[src/rtl/instr_fetch_unit_if.sv]
// Fetch-stage bundle: PC register side, instruction-memory request/response,
// and the decode-side valid/ready handshake.
interface instr_fetch_unit_if #(
  parameter int WORDSIZE = 32
);
  logic [WORDSIZE-1:0] pc;
  logic                redirect;
  logic                pc_advance;

  logic                imem_req_valid;
  logic [WORDSIZE-1:0] imem_req_addr;
  logic                imem_req_ready;
  logic                imem_rsp_valid;
  logic [WORDSIZE-1:0] imem_rsp_data;

  logic                instr_valid;
  logic [WORDSIZE-1:0] instr;
  logic [WORDSIZE-1:0] instr_pc;
  logic                instr_fault;
  logic                dec_ready;

  modport master (
    input  pc, redirect, imem_req_ready, imem_rsp_valid, imem_rsp_data, dec_ready,
    output pc_advance, imem_req_valid, imem_req_addr,
           instr_valid, instr, instr_pc, instr_fault
  );

  modport slave (
    output pc, redirect, imem_req_ready, imem_rsp_valid, imem_rsp_data, dec_ready,
    input  pc_advance, imem_req_valid, imem_req_addr,
           instr_valid, instr, instr_pc, instr_fault
  );
endinterface

[src/rtl/instr_fetch_unit.sv]
// Instruction fetch stage: one outstanding word fetch at a time, presents the
// result to decode and squashes fetches that a redirect has made stale.
module instr_fetch_unit #(
  parameter int                  WORDSIZE  = 32,
  parameter logic [WORDSIZE-1:0] NOP_INSTR = WORDSIZE'(32'h0000_0013)
) (
  input  logic              clk,
  input  logic              reset,
  instr_fetch_unit_if.master bus
);

  typedef enum logic [1:0] {
    IDLE = 2'd0,
    REQ  = 2'd1,
    WAIT = 2'd2,
    OUT  = 2'd3
  } state_t;

  state_t              r_state;
  state_t              w_next;

  logic [WORDSIZE-1:0] r_req_pc;
  logic                r_drop;
  logic [WORDSIZE-1:0] r_instr;
  logic [WORDSIZE-1:0] r_instr_pc;
  logic                r_instr_fault;

  logic                w_aligned;
  logic                w_req_valid;
  logic                w_instr_valid;
  logic                w_pc_advance;
  logic                w_latch_req;
  logic                w_capture_rsp;
  logic                w_capture_fault;
  logic                w_drop_set;
  logic                w_drop_clr;

  assign w_aligned = (bus.pc[1:0] == 2'b00);

  always_ff @(posedge clk or posedge reset) begin
    if (reset) begin
      r_state <= IDLE;
    end else begin
      r_state <= w_next;
    end
  end

  // A misaligned PC under redirect is stale, so REQ holds rather than faulting.
  always_comb begin
    w_next = r_state;
    unique case (r_state)
      IDLE: w_next = REQ;
      REQ: begin
        if (w_aligned) begin
          if (bus.imem_req_ready) w_next = WAIT;
        end else if (!bus.redirect) begin
          w_next = OUT;
        end
      end
      WAIT: begin
        if (bus.imem_rsp_valid) begin
          w_next = (r_drop || bus.redirect) ? REQ : OUT;
        end
      end
      OUT: begin
        if (bus.redirect || bus.dec_ready) w_next = REQ;
      end
      default: w_next = IDLE;
    endcase
  end

  always_comb begin
    w_req_valid     = 1'b0;
    w_instr_valid   = 1'b0;
    w_pc_advance    = 1'b0;
    w_latch_req     = 1'b0;
    w_capture_rsp   = 1'b0;
    w_capture_fault = 1'b0;
    w_drop_set      = 1'b0;
    w_drop_clr      = 1'b0;
    unique case (r_state)
      REQ: begin
        w_req_valid     = w_aligned;
        w_latch_req     = w_aligned && bus.imem_req_ready;
        w_capture_fault = !w_aligned && !bus.redirect;
      end
      WAIT: begin
        w_capture_rsp = bus.imem_rsp_valid && !r_drop && !bus.redirect;
        w_drop_clr    = bus.imem_rsp_valid;
        w_drop_set    = !bus.imem_rsp_valid && bus.redirect;
      end
      OUT: begin
        w_instr_valid = 1'b1;
        w_pc_advance  = bus.dec_ready && !bus.redirect;
      end
      default: ;
    endcase
  end

  // A request accepted alongside a redirect is already stale: mark it for dropping.
  always_ff @(posedge clk or posedge reset) begin
    if (reset) begin
      r_req_pc      <= '0;
      r_drop        <= 1'b0;
      r_instr       <= NOP_INSTR;
      r_instr_pc    <= '0;
      r_instr_fault <= 1'b0;
    end else begin
      if (w_latch_req) begin
        r_req_pc <= bus.pc;
        r_drop   <= bus.redirect;
      end else if (w_drop_set) begin
        r_drop <= 1'b1;
      end else if (w_drop_clr) begin
        r_drop <= 1'b0;
      end

      if (w_capture_rsp) begin
        r_instr       <= bus.imem_rsp_data;
        r_instr_pc    <= r_req_pc;
        r_instr_fault <= 1'b0;
      end else if (w_capture_fault) begin
        r_instr       <= NOP_INSTR;
        r_instr_pc    <= bus.pc;
        r_instr_fault <= 1'b1;
      end
    end
  end

  assign bus.imem_req_valid = w_req_valid;
  assign bus.imem_req_addr  = w_req_valid ? bus.pc : '0;
  assign bus.instr_valid    = w_instr_valid;
  assign bus.instr          = r_instr;
  assign bus.instr_pc       = r_instr_pc;
  assign bus.instr_fault    = r_instr_fault;
  assign bus.pc_advance     = w_pc_advance;

endmodule
[src/flat_wrapper.sv]
// flat-port wrapper written by rule: the top's interface ports become plain ports
module instr_fetch_unit_flat 
#(
  parameter int                  WORDSIZE  = 32,
  parameter logic [WORDSIZE-1:0] NOP_INSTR = WORDSIZE'(32'h0000_0013)
)
  (clk, reset, bus_pc, bus_redirect, bus_imem_req_ready, bus_imem_rsp_valid, bus_imem_rsp_data, bus_dec_ready, bus_pc_advance, bus_imem_req_valid, bus_imem_req_addr, bus_instr_valid, bus_instr, bus_instr_pc, bus_instr_fault);
  instr_fetch_unit_if #(.WORDSIZE(WORDSIZE)) bus_i ();
  input  logic clk;
  input  logic reset;
  input wire logic [$bits(bus_i.pc)-1:0] bus_pc;
  input wire logic [$bits(bus_i.redirect)-1:0] bus_redirect;
  input wire logic [$bits(bus_i.imem_req_ready)-1:0] bus_imem_req_ready;
  input wire logic [$bits(bus_i.imem_rsp_valid)-1:0] bus_imem_rsp_valid;
  input wire logic [$bits(bus_i.imem_rsp_data)-1:0] bus_imem_rsp_data;
  input wire logic [$bits(bus_i.dec_ready)-1:0] bus_dec_ready;
  output wire logic [$bits(bus_i.pc_advance)-1:0] bus_pc_advance;
  output wire logic [$bits(bus_i.imem_req_valid)-1:0] bus_imem_req_valid;
  output wire logic [$bits(bus_i.imem_req_addr)-1:0] bus_imem_req_addr;
  output wire logic [$bits(bus_i.instr_valid)-1:0] bus_instr_valid;
  output wire logic [$bits(bus_i.instr)-1:0] bus_instr;
  output wire logic [$bits(bus_i.instr_pc)-1:0] bus_instr_pc;
  output wire logic [$bits(bus_i.instr_fault)-1:0] bus_instr_fault;
  assign bus_i.pc = bus_pc;
  assign bus_i.redirect = bus_redirect;
  assign bus_i.imem_req_ready = bus_imem_req_ready;
  assign bus_i.imem_rsp_valid = bus_imem_rsp_valid;
  assign bus_i.imem_rsp_data = bus_imem_rsp_data;
  assign bus_i.dec_ready = bus_dec_ready;
  assign bus_pc_advance = bus_i.pc_advance;
  assign bus_imem_req_valid = bus_i.imem_req_valid;
  assign bus_imem_req_addr = bus_i.imem_req_addr;
  assign bus_instr_valid = bus_i.instr_valid;
  assign bus_instr = bus_i.instr;
  assign bus_instr_pc = bus_i.instr_pc;
  assign bus_instr_fault = bus_i.instr_fault;
  instr_fetch_unit #(.WORDSIZE(WORDSIZE), .NOP_INSTR(NOP_INSTR)) u_core (.clk(clk), .reset(reset), .bus(bus_i));
endmodule
[config.mk]
export PLATFORM = asap7
export DESIGN_NAME = instr_fetch_unit_flat
export DESIGN_NICKNAME = d
export VERILOG_FILES = /design/src/rtl/instr_fetch_unit_if.sv /design/src/rtl/instr_fetch_unit.sv /design/src/flat_wrapper.sv
export SDC_FILE = /design/constraint.sdc
export NUM_CORES = 1
export LEC_CHECK = 0
export CORE_MARGIN = 2
export CORE_UTILIZATION = 60
export CORNER = WC
export CTS_CLUSTER_DIAMETER = 40
export DETAILED_ROUTE_END_ITERATION = 16
export DONT_BUFFER_PORTS = 1
export PLACE_DENSITY = 0.78
export SLEW_MARGIN = 20
export SYNTH_ARGS = -nofsm -noshare
export SYNTH_HDL_FRONTEND = slang
export SYNTH_SLANG_ARGS = --single-unit
[constraint.sdc]
# times in ps, capacitances in fF
create_clock -name clk -period 1100 [get_ports clk]
set_clock_uncertainty 15 [all_clocks]
set_input_delay 55 -clock clk [delete_from_list [all_inputs] [get_ports clk]]
set_output_delay 55 -clock clk [all_outputs]
set_load 10 [all_outputs]
# Yosys cells after proc, flatten, opt, wreduce, memory -nomap -nowiden
# Cells that the tools add are included.
[totals] wordCells=55 regBits=100 inputBits=70
[op_classes] n_mux=25 eq_ne=7 n_reduce_logical=17
[op_table] op="32-bit 2-to-1 mux" count=5
[op_table] op="1-bit 2-to-1 mux" count=13
[op_table] op="2-bit 2-to-1 mux" count=6
[op_table] op="2-bit case mux with 4 select lines" count=1
[op_table] op="1-bit logical AND" count=6
[op_table] op="2-bit equality test (second input constant)" count=2
[op_table] op="1-bit zero test" count=4
[op_table] op="2-bit zero test" count=2
[op_table] op="4-bit AND reduction" count=1
[op_table] op="3-bit by 2-bit != test with 1-bit output (second input constant)" count=1
[op_table] op="3-bit != test (second input constant)" count=1
[op_table] op="3-bit nonzero test" count=1
[op_table] op="2-bit by 1-bit equality test with 1-bit output (second input constant)" count=1
[op_table] op="1-bit logical OR" count=2
[op_table] op="2-bit by 1-bit != test with 1-bit output (second input constant)" count=1
[op_table] op="2-bit != test (second input constant)" count=1
[op_table] op="2-bit nonzero test" count=1

# Longest topological paths before layout
# Gate-level depths: netlist of the first run.
[depth] ltp_word=6 ltp_mapped=7 ltp_nobuf=4

# Worst setup path before layout of the first run
# OpenSTA, ideal clock, no wires.
[synth_path] path_kind="reg-to-output" start="register u_core.r_state[0]" end="output port bus_imem_req_addr[22]" t_arrival_ps=359.0 required_time_ps=1030.0 setup_slack_ps=671.0 path_buffers=2 stages_incl_launch_ff=6 cell_sequence="DFFASRHQNx1 > BUFx6f > INVx3 > AND3x1 > BUFx2 > AND2x2"
[synth_between] elab_chain_len=3
[synth_rtl] item="from (decl)" line="instr_fetch_unit.sv:19" source="state_t r_state;"
[synth_rtl] item="from (signal assigned)" line="instr_fetch_unit.sv:44" source="r_state <= w_next;"
[synth_rtl] item="2-bit by 1-bit equality test with 1-bit output" line="instr_fetch_unit.sv:81" source="unique case (r_state)"
[synth_rtl] item="1-bit 2-to-1 mux" line="instr_fetch_unit.sv:81"
[synth_rtl] item="via bus_imem_req_valid" line="flat_wrapper.sv:18" source="output wire logic [$bits(bus_i.imem_req_valid)-1:0] bus_imem_req_valid;"
[synth_rtl] item="32-bit 2-to-1 mux" line="instr_fetch_unit.sv:131" source="assign bus.imem_req_addr = w_req_valid ? bus.pc : '0;"
[synth_rtl] item="to (decl)" line="flat_wrapper.sv:19" source="output wire logic [$bits(bus_i.imem_req_addr)-1:0] bus_imem_req_addr;"
# The timed path passes the listed nets, and every way through them passes these cells.

# Worst setup path after layout of the first run
[layout_path] start="register u_core.r_state[0]" end="output port bus_imem_req_addr[30]"
# The elaborated chain is that of the path after synthesis.

==> flow_metrics.py, run 1 <==
metrics = {
    "synthesis": {
        "synth.yosys.seq_area_share_pct": 53.2,
        "yosys_warnings": 1,
        "synth.cell_area_sq_um": 71.2,
        "ys_seq_elements": 100,
        "synth_flop_cell": "DFFASRHQNx1",
        "async_reset_ff_share_pct": 100,
        "syn_inst": 461,
        "synthDistinctLibCells": 28,
        "syn_avg_cell_area_sq_um": 0.155,
    },
    "power_and_ir_drop": {
        "combPwrFrac_pct": 48.1,
        "p_sw_share_pct": 44.4,
        "clkPwrFrac_pct": 15.8,
        "p_int_mw": 0.193,
        "vdd_drop_max_uv": 2560,
        "power_frac_seq_pct": 36.1,
        "p_per_area_mw_per_mm2": 3710,
        "p_leak_nw": 922,
        "p_switching_mw": 0.155,
    },
    "setup_path": {
        "critPathBufInv": 2,
        "critPathMaxFanout": 20,
        "cpMaxStageDelayCell": "DFFASRHQNx1",
        "crit_chain": "INVx3, AND3x1, BUFx2, AND2x2",
        "slowest_delay_ps": 150,
        "cp.arrival_ps": 626,
        "worstSetupStartpointType": "register",
        "end_kind": "output pin",
        "path_delay_family": "simple AND/OR/NAND/NOR gates",
        "criticalPathCategory": "register to output pin",
        "cp.required_ps": 1030,
        "r2r_slack_ps": 443,
    },
    "placement": {
        "globalplace.congestion": 0.568,
        "hpwl_um": 1190,
        "port_buffers": 0,
    },
    "sta": {
        "rsz0062_at_grt": "false",
        "period_minus_slack_ps": 696,
        "worst_pin_slew_ps": 246,
        "slew_viol_final": 0,
        "min_period_over_period_pct": 63.2,
        "setup_tns_ps": 0,
        "max_freq_mhz": 1440,
        "setup_viol": 0,
        "hold_viol": 0,
        "slew_headroom_pct": 23.0,
    },
    "cts": {
        "clockBufferDepth": 2,
        "insertion_delay_ps": 98,
        "cts_buffers": 9,
        "cts.clk_slew.worst_paths_ps": 42,
        "cts_resized": 0,
        "cts_sinks": 100,
        "cts_root_buf": "BUFx4",
        "htree_levels": 3,
        "cts_tree": "built",
    },
    "die": {
        "fp.dieW_um": 14.9,
        "ios": 170,
        "coreArea_sq_um": 114,
        "die_area_sq_um": 222,
        "placementRows": 39,
        "dieHeight_um": 14.9,
        "start_util_pct": 62.6,
    },
    "route": {
        "drc": 0,
        "avgRoutedWirePerCell_um": 2.28,
        "viasPerCell": 6.72,
        "initialDrtViolationCount": 176,
        "drt_pass1_iterations": 6,
        "vias": 5743,
        "drtAntennaViolNets": 0,
        "routed_wirelength_um": 1940,
    },
    "cells_and_area": {
        "layout_commonest_cell": "BUFx2",
        "nets": 841,
        "antenna_cells": 0,
        "postLayoutCoreUtil_pct": 82.9,
        "drive_gt1_share_pct": 43.3,
        "area_growth_pct": 32.3,
        "final_cell_mix": "228 x BUFx2, 100 x DFFASRHQNx1, 100 x TIEHIx1",
    },
    "job": {
        "max_cap_violations": 0,
    },
    "grt": {
        "grt_pass1_wl_um": 2640,
        "grt_max_degree": 67,
        "grt_pass1_vias": 4794,
        "gr-usage-all-layers_pct": 9.19,
        "grt_remaining_overflow": 0,
    },
    "run_status": {
        "outcome": "finished, final reports clean",
    },
    "min_path": {
        "hp-class": "input pin to register",
    },
}
-- layout make-up --
cell class / count / area (sq um)
Multi-Input combinational cell: 249 / 26.8
Timing Repair Buffer: 234 / 17.3
Inverter: 75 / 3.35
Tap cell: 78 / 2.27
Tie cell: 102 / 4.46
Clock inverter: 1 / 0.0729
Clock buffer: 15 / 2.08
Fill cell: 448 / 19.5
Sequential cell: 100 / 37.9
-- worst min-delay path: stages --
cell and delay, ps:
BUFx2 23, BUFx2 31, AOI21x1 18, AOI22x1 16
-- routing by layer --
metal	wire (um)	GRT usage (%)
M2	561	18.9
M3	940	17.4
M4	312	5.40
M5	127	3.77
M6	0	0
M7	1	0
-- kinds of logic (layout without fill, tap and decap cells) --
| group | after synthesis | in the layout | share of synthesized area [%] |
|---|---|---|---|
| and+or+nand+nor | 114 | 114 | 14.3 |
| other | 2 | 102 | 0.123 |
| AOI/OAI and AO/OA | 135 | 135 | 23.4 |
| DFF | 100 | 100 | 53.2 |
| buffers and inverters | 110 | 325 | 9.05 |
-- power groups by stage --
stage	sequential, mW	clock (mW)	combinational, mW
after floorplan	0.126	0	0.138
after global placement	0.128	0	0.143
after detailed placement	0.128	0	0.145
after CTS	0.126	0.0554	0.159
after global routing	0.127	0.0579	0.174
final	0.126	0.0553	0.168
-- worst paths after layout --
kind | from | to | cells after the start
hold reg to reg | u_core.r_req_pc[10] | u_core.bus.instr_pc[10] | 1
hold / removal | bus_pc[19] | u_core.bus.instr_pc[19] | 4
setup / recovery | u_core.r_state[0] | bus_imem_req_addr[30] | 4
setup reg to reg | u_core.r_state[1] | u_core.bus.instr[29] | 6
min in group asynchronous | reset | u_core.r_state[0] | 4
max in group asynchronous | reset | u_core.bus.instr[0] | 5
-- through the flow --
| stage | std cells | area [sq um] | power [mW] | hold slack [ps] | setup slack (ps) |
|---|---|---|---|---|---|
| after CTS | 758 | 87.2 | 0.341 | -55.2 | 408 |
| final | 854 | 94.2 | 0.349 | 4.66 | 404 |
| after global placement | 612 | 75.4 | 0.271 | 51.3 | 502 |
| after floorplan | 561 | 75.6 | 0.264 | 51.0 | 415 |
| after detailed placement | 614 | 75.7 | 0.273 | 51.5 | 491 |
| after global routing | 854 | 94.2 | 0.359 | -0.450 | 379 |
-- cells in the mapped netlist (all sizes together), types with 2 or more instances --
cell type | n | share of area, %
OA21 | 38 | 5.4
NOR2 | 5 | 0.61
NAND2 | 60 | 7.4
AOI22 | 29 | 5.9
AND3 | 2 | 0.25
INV | 75 | 4.6
AO22 | 31 | 5.9
BUF | 35 | 4.4
DFFASRHQN | 100 | 53
AND4 | 2 | 0.29
OR2 | 2 | 0.25
AND2 | 32 | 4.0
OR3 | 5 | 0.61
OR4 | 5 | 0.72
AOI21 | 32 | 5.2
OA211 | 2 | 0.33
-- timing repair --
| action | 4_1_cts | 5_1_grt |
|---|---|---|
| hold buffers | 128 | 96 |
| setup buffers | 0 | 0 |
| hold endpoints to repair | 164 | 147 |
-- sequential cells by signal, summed over array words and instances, names as in the netlist --
register,count
u_core.r_state,2
u_core.bus.instr,32
u_core.bus.instr_fault,1
u_core.r_drop,1
u_core.bus.instr_pc,32
u_core.r_req_pc,32
Power figures use the tool's default switching activity.
==> run 2, diff against run 1 <==
clock period = 710 ps   (was 1100 ps; I/O delays follow)
==> run 2 against run 1 <==
  * Die area stayed put
  * Sequential power is 56% higher
  * Final area is 3.1% higher
  * Critical path depth stayed put
  * Cell count is 4.4% higher
  * Critical path type unchanged
  * Largest cell class unchanged
==> flow_metrics.py, run 2 (synthesized netlist as in run 1, its figures left out) <==
metrics = {
    "route": {
        "vias": 6146,
        "initialDrtViolationCount": 136,
        "viasPerCell": 6.89,
        "routed_wirelength_um": 2120,
        "drtAntennaViolNets": 0,
        "drt_pass1_iterations": 4,
        "drc": 0,
        "avgRoutedWirePerCell_um": 2.38,
    },
    "sta": {
        "slew_viol_final": 0,
        "setup_tns_ps": 0,
        "period_minus_slack_ps": 621,
        "slew_headroom_pct": 25.4,
        "setup_viol": 0,
        "fin_ws_ps": 88.8,
        "worst_pin_slew_ps": 239,
        "rsz0062_at_grt": "false",
        "hold_viol": 0,
        "min_period_over_period_pct": 87.5,
        "max_freq_mhz": 1610,
    },
    "die": {
        "dieHeight_um": 14.9,
        "placementRows": 39,
        "die_area_sq_um": 222,
        "coreArea_sq_um": 114,
        "start_util_pct": 62.6,
        "ios": 170,
        "fp.dieW_um": 14.9,
    },
    "setup_path": {
        "r2r_start": "u_core.r_state[1]",
        "r2r_slack_ps": 143,
        "path_delay_family": "simple AND/OR/NAND/NOR gates",
        "critPathMaxFanout": 19,
        "r2r_end": "u_core.bus.instr_pc[9]",
        "critPathBufInv": 2,
        "cp.arrival_ps": 571,
        "crit_chain": "INVx3, AND3x1, BUFx6f, AND2x2",
        "crit_cells": 4,
        "criticalPathCategory": "register to output pin",
        "end_kind": "output pin",
        "cpMaxStageDelayCell": "DFFASRHQNx1",
        "worstSetupStartpointType": "register",
        "cp.required_ps": 660,
        "r2r_cells": 6,
        "slowest_delay_ps": 154,
    },
    "cts": {
        "insertion_delay_ps": 97,
        "cts_sinks": 100,
        "htree_levels": 3,
        "cts.clk_slew.worst_paths_ps": 46,
        "cts_root_buf": "BUFx4",
        "cts_tree": "built",
        "clockBufferDepth": 2,
        "cts_buffers": 9,
        "cts_resized": 0,
    },
    "placement": {
        "place_ws_ps": 179,
        "port_buffers": 0,
        "globalplace.congestion": 0.579,
        "dpl.cell_count": 614,
        "hpwl_um": 1160,
    },
    "grt": {
        "grt_pass1_vias": 4860,
        "grt_max_degree": 68,
        "gr-usage-all-layers_pct": 9.29,
        "grt_remaining_overflow": 0,
        "grt_pass1_wl_um": 2680,
    },
    "job": {
        "max_cap_violations": 0,
    },
    "cells_and_area": {
        "drive_gt1_share_pct": 45.9,
        "layout_commonest_cell": "BUFx2",
        "area_growth_pct": 36.4,
        "antenna_cells": 0,
        "instances_no_fill": 892,
        "final_cell_mix": "267 x BUFx2, 100 x DFFASRHQNx1, 100 x TIEHIx1",
        "nets": 879,
    },
    "power_and_ir_drop": {
        "p_total_mw": 0.537,
        "p_per_area_mw_per_mm2": 5530,
        "p_leak_nw": 978,
        "vdd_drop_max_uv": 3880,
    },
    "min_path": {
        "holdPathEnd": "u_core.bus.instr[16]",
        "holdCritStartpoint": "bus_imem_rsp_data[16]",
        "worstHoldPathCells": 4,
        "hp-class": "input pin to register",
    },
    "run_status": {
        "outcome": "finished, final reports clean",
    },
}
==> run 2: cell count changes in the layout (fill, tap and decap cells not counted), sizes merged <==
cell | previous run | this run
BUF | 249 | 288
INV | 76 | 75
==> run 2: worst min-delay path: stages <==
cell and delay, ps:
BUFx2 23, BUFx2 28, AO22x2 32, BUFx2 28
==> run 2: area by class of cell <==
cell class                 count  area [sq um]
inverter                      75          3.35
multi-input combinational    249          26.8
tie                          102          4.46
clock buffer                  16          1.87
sequential                   100          37.9
tap                           78          2.27
fill                         405          16.6
timing repair buffer         272          20.5
==> run 2: what timing repair did <==
action                    CTS  global route
hold endpoints to repair  164           152
hold buffers              127           133
setup buffers               0             0
==> run 2: power by group <==
part / total (mW) / internal [mW] / switching (mW)
combinational: 0.263 / 0.0866 / 0.176
clock: 0.0774 / 0.0367 / 0.0406
sequential: 0.196 / 0.171 / 0.0254
==> run 2: layer usage <==
layer | global-route usage (%) | vias up | wire, um
M1 | - | 2090 | -
M2 | 18.1 | 3276 | 581
M3 | 18.0 | 661 | 1070
M4 | 5.81 | 111 | 331
M5 | 3.84 | 4 | 134
M6 | 0.0538 | 4 | 0
M7 | 0.153 | - | 7
==> run 2: worst max-delay path by stage <==
| stage | start | to | slack, ps |
|---|---|---|---|
| after detailed placement | u_core.r_state[1] | u_core.bus.instr_pc[12] | 179 |
| after global routing | u_core.r_state[0] | bus_imem_req_addr[25] | 70 |
| after floorplan | reset | u_core.bus.instr[0] | 45 |
| after CTS | u_core.r_state[0] | bus_imem_req_addr[23] | 97 |
| after global placement | u_core.r_state[1] | u_core.bus.instr_pc[8] | 183 |
| final | u_core.r_state[0] | bus_imem_req_addr[23] | 89 |
==> run 2: through the flow <==
| stage | util (%) | area [sq um] | hold slack (ps) |
|---|---|---|---|
| finish | 85.4 | 97.2 | 1.45 |
| global route | 85.4 | 97.2 | -1.98 |
| detailed placement | 66.6 | 75.7 | 32.1 |
| global placement | 66.6 | 75.7 | 32.4 |
| floorplan | - | 75.6 | 31.5 |
| CTS | 76.4 | 86.8 | -74.7 |
==> run 3, diff against run 2 <==
CORE_UTILIZATION = 30   (was 60)
PLACE_DENSITY = not set   (was 0.78)
==> run 3 against run 2 <==
  * Cell count rose by 7.5%
  * First-iteration DRC count did not move
  * Die area rose by 70%
  * Wire length is 1.4% lower
  * Fmax up 6.5%
  * Worst hold slack better by 3.0 ps
  * Non-clock buffer count increased by 33
  * Sequential cell count stayed put
  * Global-route usage down 3.4 points
  * Count of clock-buffer cells in the layout decreased by 3
  * Utilization shrank 42 points
  * Critical path type unchanged
  * Largest cell class unchanged
  * Largest power group unchanged
==> flow_metrics.py, run 3 (synthesized netlist as in run 1, its figures left out) <==
metrics = {
    "die": {
        "placementRows": 56,
        "dieHeight_um": 19.4,
        "ios": 170,
        "fp.dieW_um": 19.4,
        "die_area_sq_um": 377,
        "coreArea_sq_um": 232,
        "start_util_pct": 30.7,
    },
    "cells_and_area": {
        "final_cell_mix": "300 x BUFx2, 100 x DFFASRHQNx1, 100 x TIEHIx1",
        "antenna_cells": 0,
        "drive_gt1_share_pct": 48.1,
        "area_growth_pct": 41.3,
        "postLayoutCoreUtil_pct": 43.4,
        "nets": 912,
        "layout_commonest_cell": "BUFx2",
    },
    "cts": {
        "cts_resized": 0,
        "cts.clk_slew.worst_paths_ps": 49,
        "cts_tree": "built",
        "cts_setup_buffers": 0,
        "hold_buffers": 135,
        "htree_levels": 3,
        "insertion_delay_ps": 99,
        "cts_sinks": 100,
        "cts_buffers": 9,
        "cts_root_buf": "BUFx4",
        "clockBufferDepth": 2,
    },
    "power_and_ir_drop": {
        "p_per_area_mw_per_mm2": 5350,
        "vdd_drop_max_uv": 1340,
        "p_leak_nw": 1010,
    },
    "setup_path": {
        "path_delay_family": "flip-flops",
        "critPathMaxFanout": 16,
        "cp.arrival_ps": 533,
        "end_kind": "output pin",
        "r2r_cells": 7,
        "crit_chain": "INVx3, AND3x1, BUFx2, AND2x2",
        "r2r_start": "u_core.r_state[1]",
        "criticalPathCategory": "register to output pin",
        "critPathBufInv": 2,
        "critPathLaunch": "u_core.r_state[0]",
        "slowest_delay_ps": 151,
        "r2r_end": "u_core.r_req_pc[30]",
        "cp.required_ps": 660,
        "cpMaxStageDelayCell": "DFFASRHQNx1",
        "r2r_slack_ps": 140,
        "worstSetupStartpointType": "register",
    },
    "route": {
        "avgRoutedWirePerCell_um": 2.18,
        "drt_pass1_iterations": 4,
        "drc": 0,
        "viasPerCell": 6.22,
        "initialDrtViolationCount": 136,
        "routed_wirelength_um": 2090,
        "vias": 5969,
        "drtAntennaViolNets": 0,
    },
    "grt": {
        "gr-usage-all-layers_pct": 5.91,
        "grt_remaining_overflow": 0,
        "grtUsagem4_pct": 3.76,
        "grt_pass1_vias": 4855,
        "m2_usage_pct": 11.9,
        "grt_max_degree": 68,
        "busiest_layer": "M2",
        "use_m3_pct": 10.6,
        "grt_pass1_wl_um": 2850,
    },
    "sta": {
        "rsz0062_at_grt": "false",
        "min_period_over_period_pct": 82.2,
        "setup_viol": 0,
        "max_freq_mhz": 1710,
        "hold_viol": 0,
        "setup_tns_ps": 0,
        "period_minus_slack_ps": 583,
        "worst_pin_slew_ps": 240,
        "slew_viol_final": 0,
        "slew_headroom_pct": 25.1,
    },
    "min_path": {
        "holdCritStartpoint": "bus_pc[3]",
        "hp-class": "input pin to register",
        "worstHoldPathCells": 5,
        "holdPathEnd": "u_core.bus.instr_pc[3]",
    },
    "job": {
        "max_cap_violations": 0,
    },
    "placement": {
        "globalplace.congestion": 0.532,
        "port_buffers": 0,
        "hpwl_um": 1300,
    },
    "run_status": {
        "outcome": "finished, final reports clean",
    },
}
run 3: worst min-delay path, cell delays in order:
cell and delay, ps:
BUFx2 23, BUFx2 26, BUFx2 30, AOI21x1 18, AOI22x1 17
run 3: worst max-delay path by stage:
stage | end | cells past startpoint | slack, ps
global placement | u_core.bus.instr_pc[17] | 5 | 207
finish | bus_imem_req_addr[26] | 4 | 127
detailed placement | u_core.bus.instr_pc[18] | 5 | 190
CTS | bus_imem_req_addr[26] | 4 | 125
floorplan | u_core.bus.instr[0] | 1 | 45
global route | bus_imem_req_addr[22] | 4 | 105
run 3: power by group:
part / internal [mW] / total (mW) / switching, mW
sequential: 0.171 / 0.195 / 0.0241
combinational: 0.0884 / 0.264 / 0.175
clock: 0.0335 / 0.0796 / 0.0461
total: 0.293 / 0.539 / 0.245
run 3: routing by layer:
metal	routed length, um	vias to the layer above
M1	-	2156
M2	708	3271
M3	962	437
M4	281	105
M5	140	0
M6	0	0
M7	0	-
run 3: final cells by class:
| class | instances | area, sq um |
|---|---|---|
| clock inverters | 3 | 0.335 |
| multi-input cells | 249 | 26.8 |
| clock buffers | 13 | 1.55 |
| fillers | 1082 | 131 |
| flip-flops and latches | 100 | 37.9 |
| inverters | 75 | 3.35 |
| well taps | 112 | 3.27 |
| tie cells | 102 | 4.46 |
| repair buffers | 305 | 23.0 |
run 3: through the flow:
stage	hold WS, ps	setup slack (ps)	instances	cell area [sq um]	power (mW)
floorplan	31.5	44.6	561	75.6	0.409
global placement	32.5	207	648	76.6	0.421
detailed placement	32.7	190	648	76.6	0.424
CTS	-78.1	125	799	88.4	0.524
global route	0.436	105	959	101	0.557
finish	4.45	127	959	101	0.539
